--- config.mk ---
export PLATFORM = ihp-sg13g2
export DESIGN_NAME = serial_compare_ctrl
export DESIGN_NICKNAME = d
export VERILOG_FILES = /design/src/rtl/serial_compare_ctrl_pkg.sv /design/src/rtl/serial_mag_core.sv /design/src/rtl/serial_compare_ctrl.sv
export SDC_FILE = /design/constraint.sdc
export NUM_CORES = 1
export LEC_CHECK = 0
export BUFFER_PORTS_ARGS = -buffer_cell sg13g2_buf_2
export CORE_UTILIZATION = 40
export CTS_CLUSTER_DIAMETER = 30
export DETAILED_ROUTE_END_ITERATION = 8
export PLACE_DENSITY = 0.64
export SLEW_MARGIN = 20
export SYNTH_ARGS = -nofsm -noshare
export SYNTH_HDL_FRONTEND = slang
export SYNTH_SLANG_ARGS = --single-unit
--- constraint.sdc ---
create_clock -name clock -period 2.25 [get_ports clock]
set_input_delay 0.45 -clock clock [delete_from_list [all_inputs] [get_ports clock]]
set_output_delay 0.45 -clock clock [all_outputs]
set_load 0.1 [all_outputs]
--- src/rtl/serial_compare_ctrl_pkg.sv ---
// Shared types for the bit-serial magnitude comparator.
package serial_compare_ctrl_pkg;

  typedef enum logic [1:0] {
    IDLE  = 2'd0,
    SHIFT = 2'd1,
    DONE  = 2'd2
  } state_t;

endpackage

--- src/rtl/serial_mag_core.sv ---
// Sticky greater/less flag pair fed one bit pair per enabled cycle, MSB first.
module serial_mag_core (
  input  logic clk_i,
  input  logic rst_i,
  input  logic clr_i,
  input  logic en_i,
  input  logic a_i,
  input  logic b_i,
  output logic gt_o,
  output logic lt_o
);

  logic gt_q, gt_d;
  logic lt_q, lt_d;

  // Each flag is blocked by the other, so the first differing bit wins and both never set.
  always_comb begin
    gt_d = gt_q;
    lt_d = lt_q;
    if (clr_i) begin
      gt_d = 1'b0;
      lt_d = 1'b0;
    end else if (en_i) begin
      gt_d = gt_q | (a_i & ~b_i & ~lt_q);
      lt_d = lt_q | (~a_i & b_i & ~gt_q);
    end
  end

  always_ff @(posedge clk_i or posedge rst_i) begin
    if (rst_i) begin
      gt_q <= 1'b0;
      lt_q <= 1'b0;
    end else begin
      gt_q <= gt_d;
      lt_q <= lt_d;
    end
  end

  assign gt_o = gt_q;
  assign lt_o = lt_q;

endmodule

--- src/rtl/serial_compare_ctrl.sv ---
// Bit-serial comparator: shifts both operands out MSB first and stops at the first difference.
module serial_compare_ctrl
  import serial_compare_ctrl_pkg::*;
#(
  parameter int WIDTH = 8
) (
  input  logic                         clock,
  input  logic                         reset,
  input  logic                         start,
  input  logic [WIDTH-1:0]             A,
  input  logic [WIDTH-1:0]             B,
  output logic                         busy,
  output logic                         done,
  output logic                         AgtB,
  output logic                         AltB,
  output logic                         AeqB,
  output logic [$clog2(WIDTH+1)-1:0]   bits_used
);

  localparam int CW = $clog2(WIDTH+1);

  state_t           state_q, state_d;
  logic [WIDTH-1:0] sa_q, sa_d;
  logic [WIDTH-1:0] sb_q, sb_d;
  logic [CW-1:0]    cnt_q, cnt_d;
  logic             accept;
  logic             shift_en;
  logic             decide;
  logic             msb_a, msb_b;

  assign msb_a  = sa_q[WIDTH-1];
  assign msb_b  = sb_q[WIDTH-1];
  // True when this edge will set one of the flags, i.e. the result is already known.
  assign decide = (msb_a & ~msb_b & ~AltB) | (~msb_a & msb_b & ~AgtB);

  always_comb begin
    state_d  = state_q;
    sa_d     = sa_q;
    sb_d     = sb_q;
    cnt_d    = cnt_q;
    accept   = 1'b0;
    shift_en = 1'b0;
    case (state_q)
      IDLE, DONE: begin
        if (start) begin
          accept  = 1'b1;
          sa_d    = A;
          sb_d    = B;
          cnt_d   = '0;
          state_d = SHIFT;
        end else begin
          state_d = IDLE;
        end
      end
      SHIFT: begin
        shift_en = 1'b1;
        sa_d     = {sa_q[WIDTH-2:0], 1'b0};
        sb_d     = {sb_q[WIDTH-2:0], 1'b0};
        cnt_d    = cnt_q + CW'(1);
        if (decide || (cnt_d == CW'(WIDTH))) begin
          state_d = DONE;
        end
      end
      default: state_d = IDLE;
    endcase
  end

  always_ff @(posedge clock or posedge reset) begin
    if (reset) begin
      state_q <= IDLE;
      sa_q    <= '0;
      sb_q    <= '0;
      cnt_q   <= '0;
    end else begin
      state_q <= state_d;
      sa_q    <= sa_d;
      sb_q    <= sb_d;
      cnt_q   <= cnt_d;
    end
  end

  serial_mag_core u_mag (
    .clk_i (clock),
    .rst_i (reset),
    .clr_i (accept),
    .en_i  (shift_en),
    .a_i   (msb_a),
    .b_i   (msb_b),
    .gt_o  (AgtB),
    .lt_o  (AltB)
  );

  assign busy      = (state_q == SHIFT);
  assign done      = (state_q == DONE);
  assign AeqB      = ~(AgtB | AltB);
  assign bits_used = cnt_q;

endmodule
# After elaboration in Yosys (flattened, before gate mapping)
# Cells that the tools add are included.
# op_classes
add_sub_neg	1
n_eq_ne	5
mux	16
bitwise	13
reduce_logical	6
# ops
operator	n
$pmux W8 S2	2
$mux W8	2
$mux W1	8
$pmux W4 S2	1
$not A1 Y1	5
$add A4 B1 Y4 const B	1
$and A1 B1 Y1	4
$eq A4 B4 Y1 const B	1
$mux W4	1
$or A1 B1 Y1	4
$pmux W2 S2	1
$reduce_bool A2 Y1	2
$eq A2 B1 Y1 const B	1
$eq A2 B2 Y1 const B	1
$logic_not A2 Y1	1
$mux W2	1
$ne A2 B1 Y1 const B	1
$ne A2 B2 Y1 const B	1
$reduce_and A2 Y1	1
$reduce_or A2 Y1	1
$logic_or A1 B1 Y1	1
# word_totals
register_bits	24
inputBits	19
out_inout_bits	9
word_cells	47

# Depth between registers and ports, before layout
# Gate-level depths: netlist (run 1).
# depth
ltp_word	7
ltp_mapped	5
mapped_depth_nobuf	4

# Hierarchy
# Synthesis (run 1) repeated with hierarchy kept, for this count alone.
# hier_totals
cells_unflattened	101
hier_area_um2	2199.1
# modules_own_cells
mod	instances	cells_per_inst	area_per_inst_um2	seq_area_each_um2
serial_compare_ctrl	1	90	2028.5	1077.8
serial_mag_core	1	11	170.6	98.0

# Least setup slack after synthesis (run 1)
# Ideal clock, no wire load.
# synth_timing
path_type	reg-to-output
start	register u_mag.gt_q, in the netlist u_mag.gt_o
end	output port AeqB
arrival_ps	1142
t_required_ps	1800
slack_ps	658
path_stages_with_launch	2
n_path_buf	0
cell_sequence	dfrbpq_1 > nor2_1
# synth_via
elab_chain_len	2
# synth_lines
element	line	rtl
start, declared	serial_mag_core.sv:13	logic gt_q, gt_d;
start signal, assigned	serial_mag_core.sv:34	gt_q <= gt_d;
$or A1 B1 Y1	serial_compare_ctrl.sv:95	assign AeqB = ~(AgtB | AltB);
$not A1 Y1	serial_compare_ctrl.sv:95	
end, declared	serial_compare_ctrl.sv:16	output logic AeqB,
# Every way passes these cells.

# Worst setup path after layout (run 1)
# layout_timing
start	register state_q[0]
end	output port busy
# layout_via
elab_chain_len	1
# layout_lines
element	line	rtl
start, declared	serial_compare_ctrl.sv:22	state_t state_q, state_d;
start signal, assigned	serial_compare_ctrl.sv:75	state_q <= state_d;
$eq A2 B1 Y1	serial_compare_ctrl.sv:93	assign busy = (state_q == SHIFT);
end, declared	serial_compare_ctrl.sv:12	output logic busy,
# Every way passes these cells.

==> results of run 1 <==
## logic make-up after synthesis
family                 after synthesis  synth area share
buffers and inverters               12            0.0661
flip-flops                          24             0.536
AND/OR/NAND/NOR                     19            0.0802
AO/OA/AOI/OAI                       12            0.0554
multiplexers                        31             0.263
## per-layer routing
layer	global-route usage	vias to the layer above	wire length, um
Metal5	0	-	0
Metal4	0	0	50
Metal3	0.0671	4	1490
Metal2	0.0989	344	1760
Metal1	-	435	-
## final timing paths
path                                        start                      to  slack [ns]
setup / recovery           state_q[0]$_DFFE_PP0P_                    busy        0.91
hold / removal                sb_q[0]$_DFFE_PP0P_     sb_q[0]$_DFFE_PP0P_        0.29
setup reg to reg           state_q[0]$_DFFE_PP0P_     sa_q[5]$_DFFE_PP0P_        1.23
hold reg to reg               sb_q[0]$_DFFE_PP0P_     sb_q[0]$_DFFE_PP0P_        0.29
max in group asynchronous                   reset     sb_q[6]$_DFFE_PP0P_        1.33
min in group asynchronous                   reset  state_q[0]$_DFFE_PP0P_        0.64
## metrics by stage
| step | instance area [um2] | worst slack, ns |
|---|---|---|
| 4_1_cts | 2460 | 0.893 |
| 2_1_floorplan | 2200 | 0.658 |
| 6_report | 2460 | 0.909 |
| 5_1_grt | 2460 | 0.826 |
| 3_3_place_gp | 2390 | 0.892 |
| 3_5_place_dp | 2390 | 0.863 |
## critical path, stage by stage, from the launching register on
cell,delay [ns]
dfrbpq_1,0.22
nand2b_1,0.14
inv_1,0.11
buf_2,0.24
## final cells by class
| cell class | count | share of cell area |
|---|---|---|
| Clock buffer | 5 | 0.0295 |
| Inverter | 7 | 0.0155 |
| Multi-Input combinational cell | 62 | 0.355 |
| Sequential cell | 24 | 0.477 |
| Timing Repair Buffer | 35 | 0.123 |
## registers in the layout, indices dropped and copies added, names as in the netlist
register and cells:
bits_used 4, state_q 2, sa_q 8, u_mag.gt_o 1
sb_q 8, u_mag.lt_o 1
## power breakdown
group          switching, uW  total [uW]  internal, uW
clock network           87.7         170          81.9
logic                    421         760           339
registers               80.3         938           858
## cell usage in the layout, fill, tap and decap left out
cell type / instances
and2_1: 1
nor2b_1: 3
inv_1: 7
a22oi_1: 1
nand2_1: 1
mux2_1: 23
buf_4: 5
nand2b_2: 1
mux2_2: 8
a21oi_1: 4
a21o_1: 3
dfrbpq_1: 24
nand3_1: 7
nor2b_2: 1
nor2_1: 2
nor3_1: 2
buf_1: 8
nand2b_1: 1
buf_2: 27
o21ai_1: 4
==> impl_results.md, run 1 <==
* Pwr dens at 758 nW/um2
* DRT Wirelength at 3290 um
* Area of the multi-input gates at 875 um2
* Post-CTS Setup Bufs at 0
* FF+latch count, synth at 24
* Clk buf depth at 2
* Worst-path clk slew at 0.05 ns
* Syn nets at 117
* Leakage power at approximately 0.19 uW
* Share of layout cells above drive strength 1 at 0.316
* Initial DRC Count at 29
* Clock root buffer master: buf_4
* Area Overhead vs Synth at 12.2%
* Residual DRC at 0
* Crit path max fanout at 5
* CTS H-tree depth at 2
* Drt pass-1 iters at 3
* Die width at 109 um
* Vias at 783
* Crit path kind: register to primary output
* Initial core utilization at 0.416
* Post-Route Utilization at 0.467
* Count of cell types in the netlist at 21
* Die ar. at 11900 um2
* Worst setup EP type: primary output
* All-Layer GR Usage at 0.0405
* Worst r2r path cells at 4
* Sequential area share after synthesis at 0.536
* Wirelength per Cell at 24.8 um
* Max cap viols at 0
* Vias per cell at approximately 5.9
* Grt total ovfl at 0
* Slew @ Worst Pin at ~0.22 ns
* Final Hold Viols at 0
* RSZ-0062 raised after global routing: no
* Cell with the most instances after synthesis: dfrbpq_1
* Status: finished, final reports clean
* Period utilization at 0.596
* ANT cells at 0
* Num CTS Buffers at 5
* Port Buffers at 27
* Cell row count at 19
* Syn Inst Count at 98
* Die Y at 109 um
* First-pass GRT wire length at around 5300 um
* Filler instances at 325
* Slew Limit Fails at 0
* Post-route minimum period at 1.34 ns
* Vias in the first global route at between 800 and 900
* Final non-filler cell total at 133
* Arr. time, crit path at a little under 0.9 ns
* I/O Pins at 28
* Worst min path class: register to register
* Clk Latency, worst-skew pair at 0.19 ns
* VDD IR max at 4.11 mV
* Synth area leaders: dfrbpq_1 (54%), mux2_1 (19%), mux2_2 (7.3%)
* Well Taps at 0
* Hold depth at 2
* Worst Skew at 0.00328 ns
* Largest area contributor in the synthesized netlist: dfrbpq_1
* Commonest register cell after synthesis: dfrbpq_1
* Cell count after placement at 128
* Final Total Pwr at 1870 uW
* FMAX at about 750 MHz
* Post-synth top cells: dfrbpq_1 (24), mux2_1 (23), mux2_2 (8)
* Register Area at 1180 um2
* CTS Sinks at 24
* Syn Area/Cell at 22.4 um2
* Max-fanout violation count at 0
* Slew margin rel. at 0.912
* Yosys top cell area share at 0.536
* Final HPWL DP at 2610 um
* Crit path launch type: register
* Largest net degree at the start of global routing at 9
* Nets at 154
* TNS Setup at 0 ns
* PostCTS Resize Cnt at 0
* Warnings, synthesis at 1
* Post-CTS Hold Buffers at 0
* Routed Antenna Nets at 0
* Final hold slack at 0.293 ns
* Core Box Area at 5270 um2
* CTS tree: done
* Mapped cell area at 2200 um2
* CP required at 1.80 ns
* Setup-failing EPs final at 0
* Gpl congestion at 0.484
* Initial antenna violation count at 0
Note: power is estimated with default switching activity, not from simulation.
==> inputs of run 2 (changes only) <==
- PLACE_DENSITY: 0.64 -> 0.67
- clock period: 2.25 -> 1.15 ns (I/O delays scaled with it)
==> impl_results.md, run 2 (synthesis results as in run 1) <==
* Status: finished, final reports clean (unchanged)
* Routed Antenna Nets at 0 (unchanged)
* Port Buffers at 27 (unchanged)
* Hold depth at 3 (was 2)
* Grt total ovfl at 0 (unchanged)
* Die ar. at 11900 um2 (unchanged)
* Initial DRC Count at 41 (was 29)
* DRT Wirelength at 3540 um (was 3290 um)
* Worst min path class: input port to register (was register to register)
* First-pass GRT wire length at 5540 um (was 5260 um)
* Clk Latency, worst-skew pair at 0.19 ns (about the same)
* Die width at 109 um (unchanged)
* Reg power frac at 0.490 (was 0.502)
* I/O Pins at 28 (unchanged)
* Slew Limit Fails at 0 (unchanged)
* Clock root buffer master: buf_4 (unchanged)
* Slowest stage delay, CP at 0.23 ns (was 0.24 ns)
* Final HPWL DP at 2800 um (was 2610 um)
* Vias in the first global route at 843 (was 836)
* Worst setup EP type: primary output (unchanged)
* DRT Metal2 WL at 1980 um (was 1760 um)
* Max cap viols at 0 (unchanged)
* Int Pwr at 2570 uW (was 1280 uW)
* Worst r2r path cells at 4 (unchanged)
* Slew @ Worst Pin at 0.220 ns (was 0.221 ns)
* Max-fanout violation count at 0 (unchanged)
* Cell row count at 19 (unchanged)
* Post-route minimum period at 1.05 ns
* Pwr dens at 1490 nW/um2 (was 758 nW/um2)
* Crit path kind: register to primary output (unchanged)
* Initial antenna violation count at 0 (unchanged)
* Die Y at 109 um (unchanged)
* Most frequent cells in the layout: buf_2 (29), dfrbpq_1 (24), mux2_1 (23), mux2_2 (8), nand3_1 (7) (was buf_2 (27), dfrbpq_1 (24), mux2_1 (23), mux2_2 (8), buf_1 (8))
* Num CTS Buffers at 5 (unchanged)
* Final hold slack at 0.205 ns (was 0.293 ns)
* Leakage power at 0.185 uW (was 0.186 uW)
* Core Box Area at 5270 um2 (unchanged)
* Final Hold Viols at 0 (unchanged)
* CTS Sinks at 24 (unchanged)
* Slew margin rel. at 0.912 (about the same)
* CP cell instances: nand2b_1, inv_2, buf_16 (was nand2b_1, inv_1, buf_2)
* Worst Skew at 0.00244 ns (was 0.00328 ns)
* Crit path launch type: register (unchanged)
* Nets at 155 (was 154)
* Crit path max fanout at 5 (unchanged)
* Clock Power Share at 0.089 (was 0.091)
* Post-CTS Setup Bufs at 0 (unchanged)
* VDD IR max at 8.83 mV (was 4.11 mV)
* RSZ-0062 raised after global routing: no (unchanged)
* Drt pass-1 iters at 4 (was 3)
* Cell Area, Placed at 2440 um2 (was 2390 um2)
* Metal3 wire length at 1490 um (about the same)
* Worst-path clk slew at 0.04 ns (was 0.05 ns)
* Residual DRC at 0 (unchanged)
* Post-CTS Hold Buffers at 0 (unchanged)
* Filler instances at 317 (was 325)
* Largest net degree at the start of global routing at 9 (unchanged)
* Final WS setup at 0.0993 ns (was 0.909 ns)
* Setup WS pre-CTS at 0.128 ns (was 0.863 ns)
* Wirelength per Cell at 26.4 um (was 24.8 um)
* Vias per cell at 5.82 (was 5.89)
* Crit-path slowest cell: dfrbpq_1 (was buf_2)
* CTS H-tree depth at 2 (unchanged)
* TNS Setup at 0 ns (unchanged)
* CTS tree: done (unchanged)
* Gpl congestion at 0.486 (was 0.484)
* All-Layer GR Usage at 0.0432 (was 0.0405)
* Commonest non-fill, non-tap cell in the layout: buf_2 (unchanged)
* ANT cells at 0 (unchanged)
* FMAX at 952 MHz
* Switching Power at 1190 uW (was 589 uW)
* Share of layout cells above drive strength 1 at 0.351 (was 0.316)
* Metal4 WL at 59 um (was 50 um)
* Well Taps at 0 (unchanged)
* Area Overhead vs Synth at 14.7% (was 12.2%)
* Setup-failing EPs final at 0 (unchanged)
* Vias at 780 (was 783)
* Period utilization at 0.914
* Clk buf depth at 2 (unchanged)
* Design area at 2520 um2 (was 2460 um2)
* CP required at 0.92 ns (was 1.80 ns)
* Area of the multi-input gates at 878 um2 (was 875 um2)
* Arr. time, crit path at 0.82 ns (was 0.89 ns)
* Initial core utilization at 0.416 (unchanged)
* Comb power frac at 0.421 (was 0.407)
* Post-Route Utilization at 0.477 (was 0.467)
* Switching share of total power at 0.317 (was 0.315)
* Register Area at 1180 um2 (unchanged)
==> run 2: cell count changes in the layout (fill, tap and decap cells not counted), sizes merged <==
cell,before,now
buf,40,41
==> run 2: power by group through the flow <==
stage	logic (uW)	registers (uW)	clock network (uW)
floorplan	1100	2070	0
global placement	1550	1850	0
detailed placement	1590	1860	0
CTS	1600	1850	345
global route	1690	1880	376
finish	1580	1840	334
==> run 2: cell type report <==
cell class / count / area share
flip-flops and latches: 24 / 0.467
multi-input cells: 62 / 0.349
repair buffers: 36 / 0.140
clock buffers: 5 / 0.0288
inverters: 7 / 0.0159
==> run 2: repair_timing <==
action	CTS	global route
hold endpoints to repair	0	0
endpoints found under the setup margin	0	1
resized for setup	0	1
==> run 2: layer usage <==
layer | vias up | share of wire | GRT usage
Metal2 | 331 | 0.56 | 0.112
Metal3 | 15 | 0.42 | 0.0668
Metal4 | 0 | 0.017 | 0
Metal5 | - | 0 | 0
Metal1 | 434 | - | -
==> run 2: through the flow <==
stage | power [uW] | std cells
final | 3760 | 134
after global routing | 3940 | 134
after CTS | 3790 | 134
after detailed placement | 3450 | 129
after global placement | 3400 | 129
after floorplan | 3170 | 98
==> run 2: path summary, 6_finish.rpt <==
path / from / end / slack [ns]
min in group asynchronous: reset / sa_q[6]$_DFFE_PP0P_ / 0.34
max in group asynchronous: reset / sa_q[4]$_DFFE_PP0P_ / 0.60
setup reg to reg: state_q[0]$_DFFE_PP0P_ / bits_used[3]$_DFFE_PP0P_ / 0.18
hold reg to reg: sb_q[0]$_DFFE_PP0P_ / sb_q[0]$_DFFE_PP0P_ / 0.29
setup / recovery: state_q[0]$_DFFE_PP0P_ / busy / 0.1
hold / removal: A[0] / sa_q[0]$_DFFE_PP0P_ / 0.21
==> run 2: critical path, delay by kind of cell (launching register included) <==
kind	cells	cell delay [ns]
AND/OR/NAND/NOR	1	0.17
buffers and inverters	2	0.24
flip-flops	1	0.23
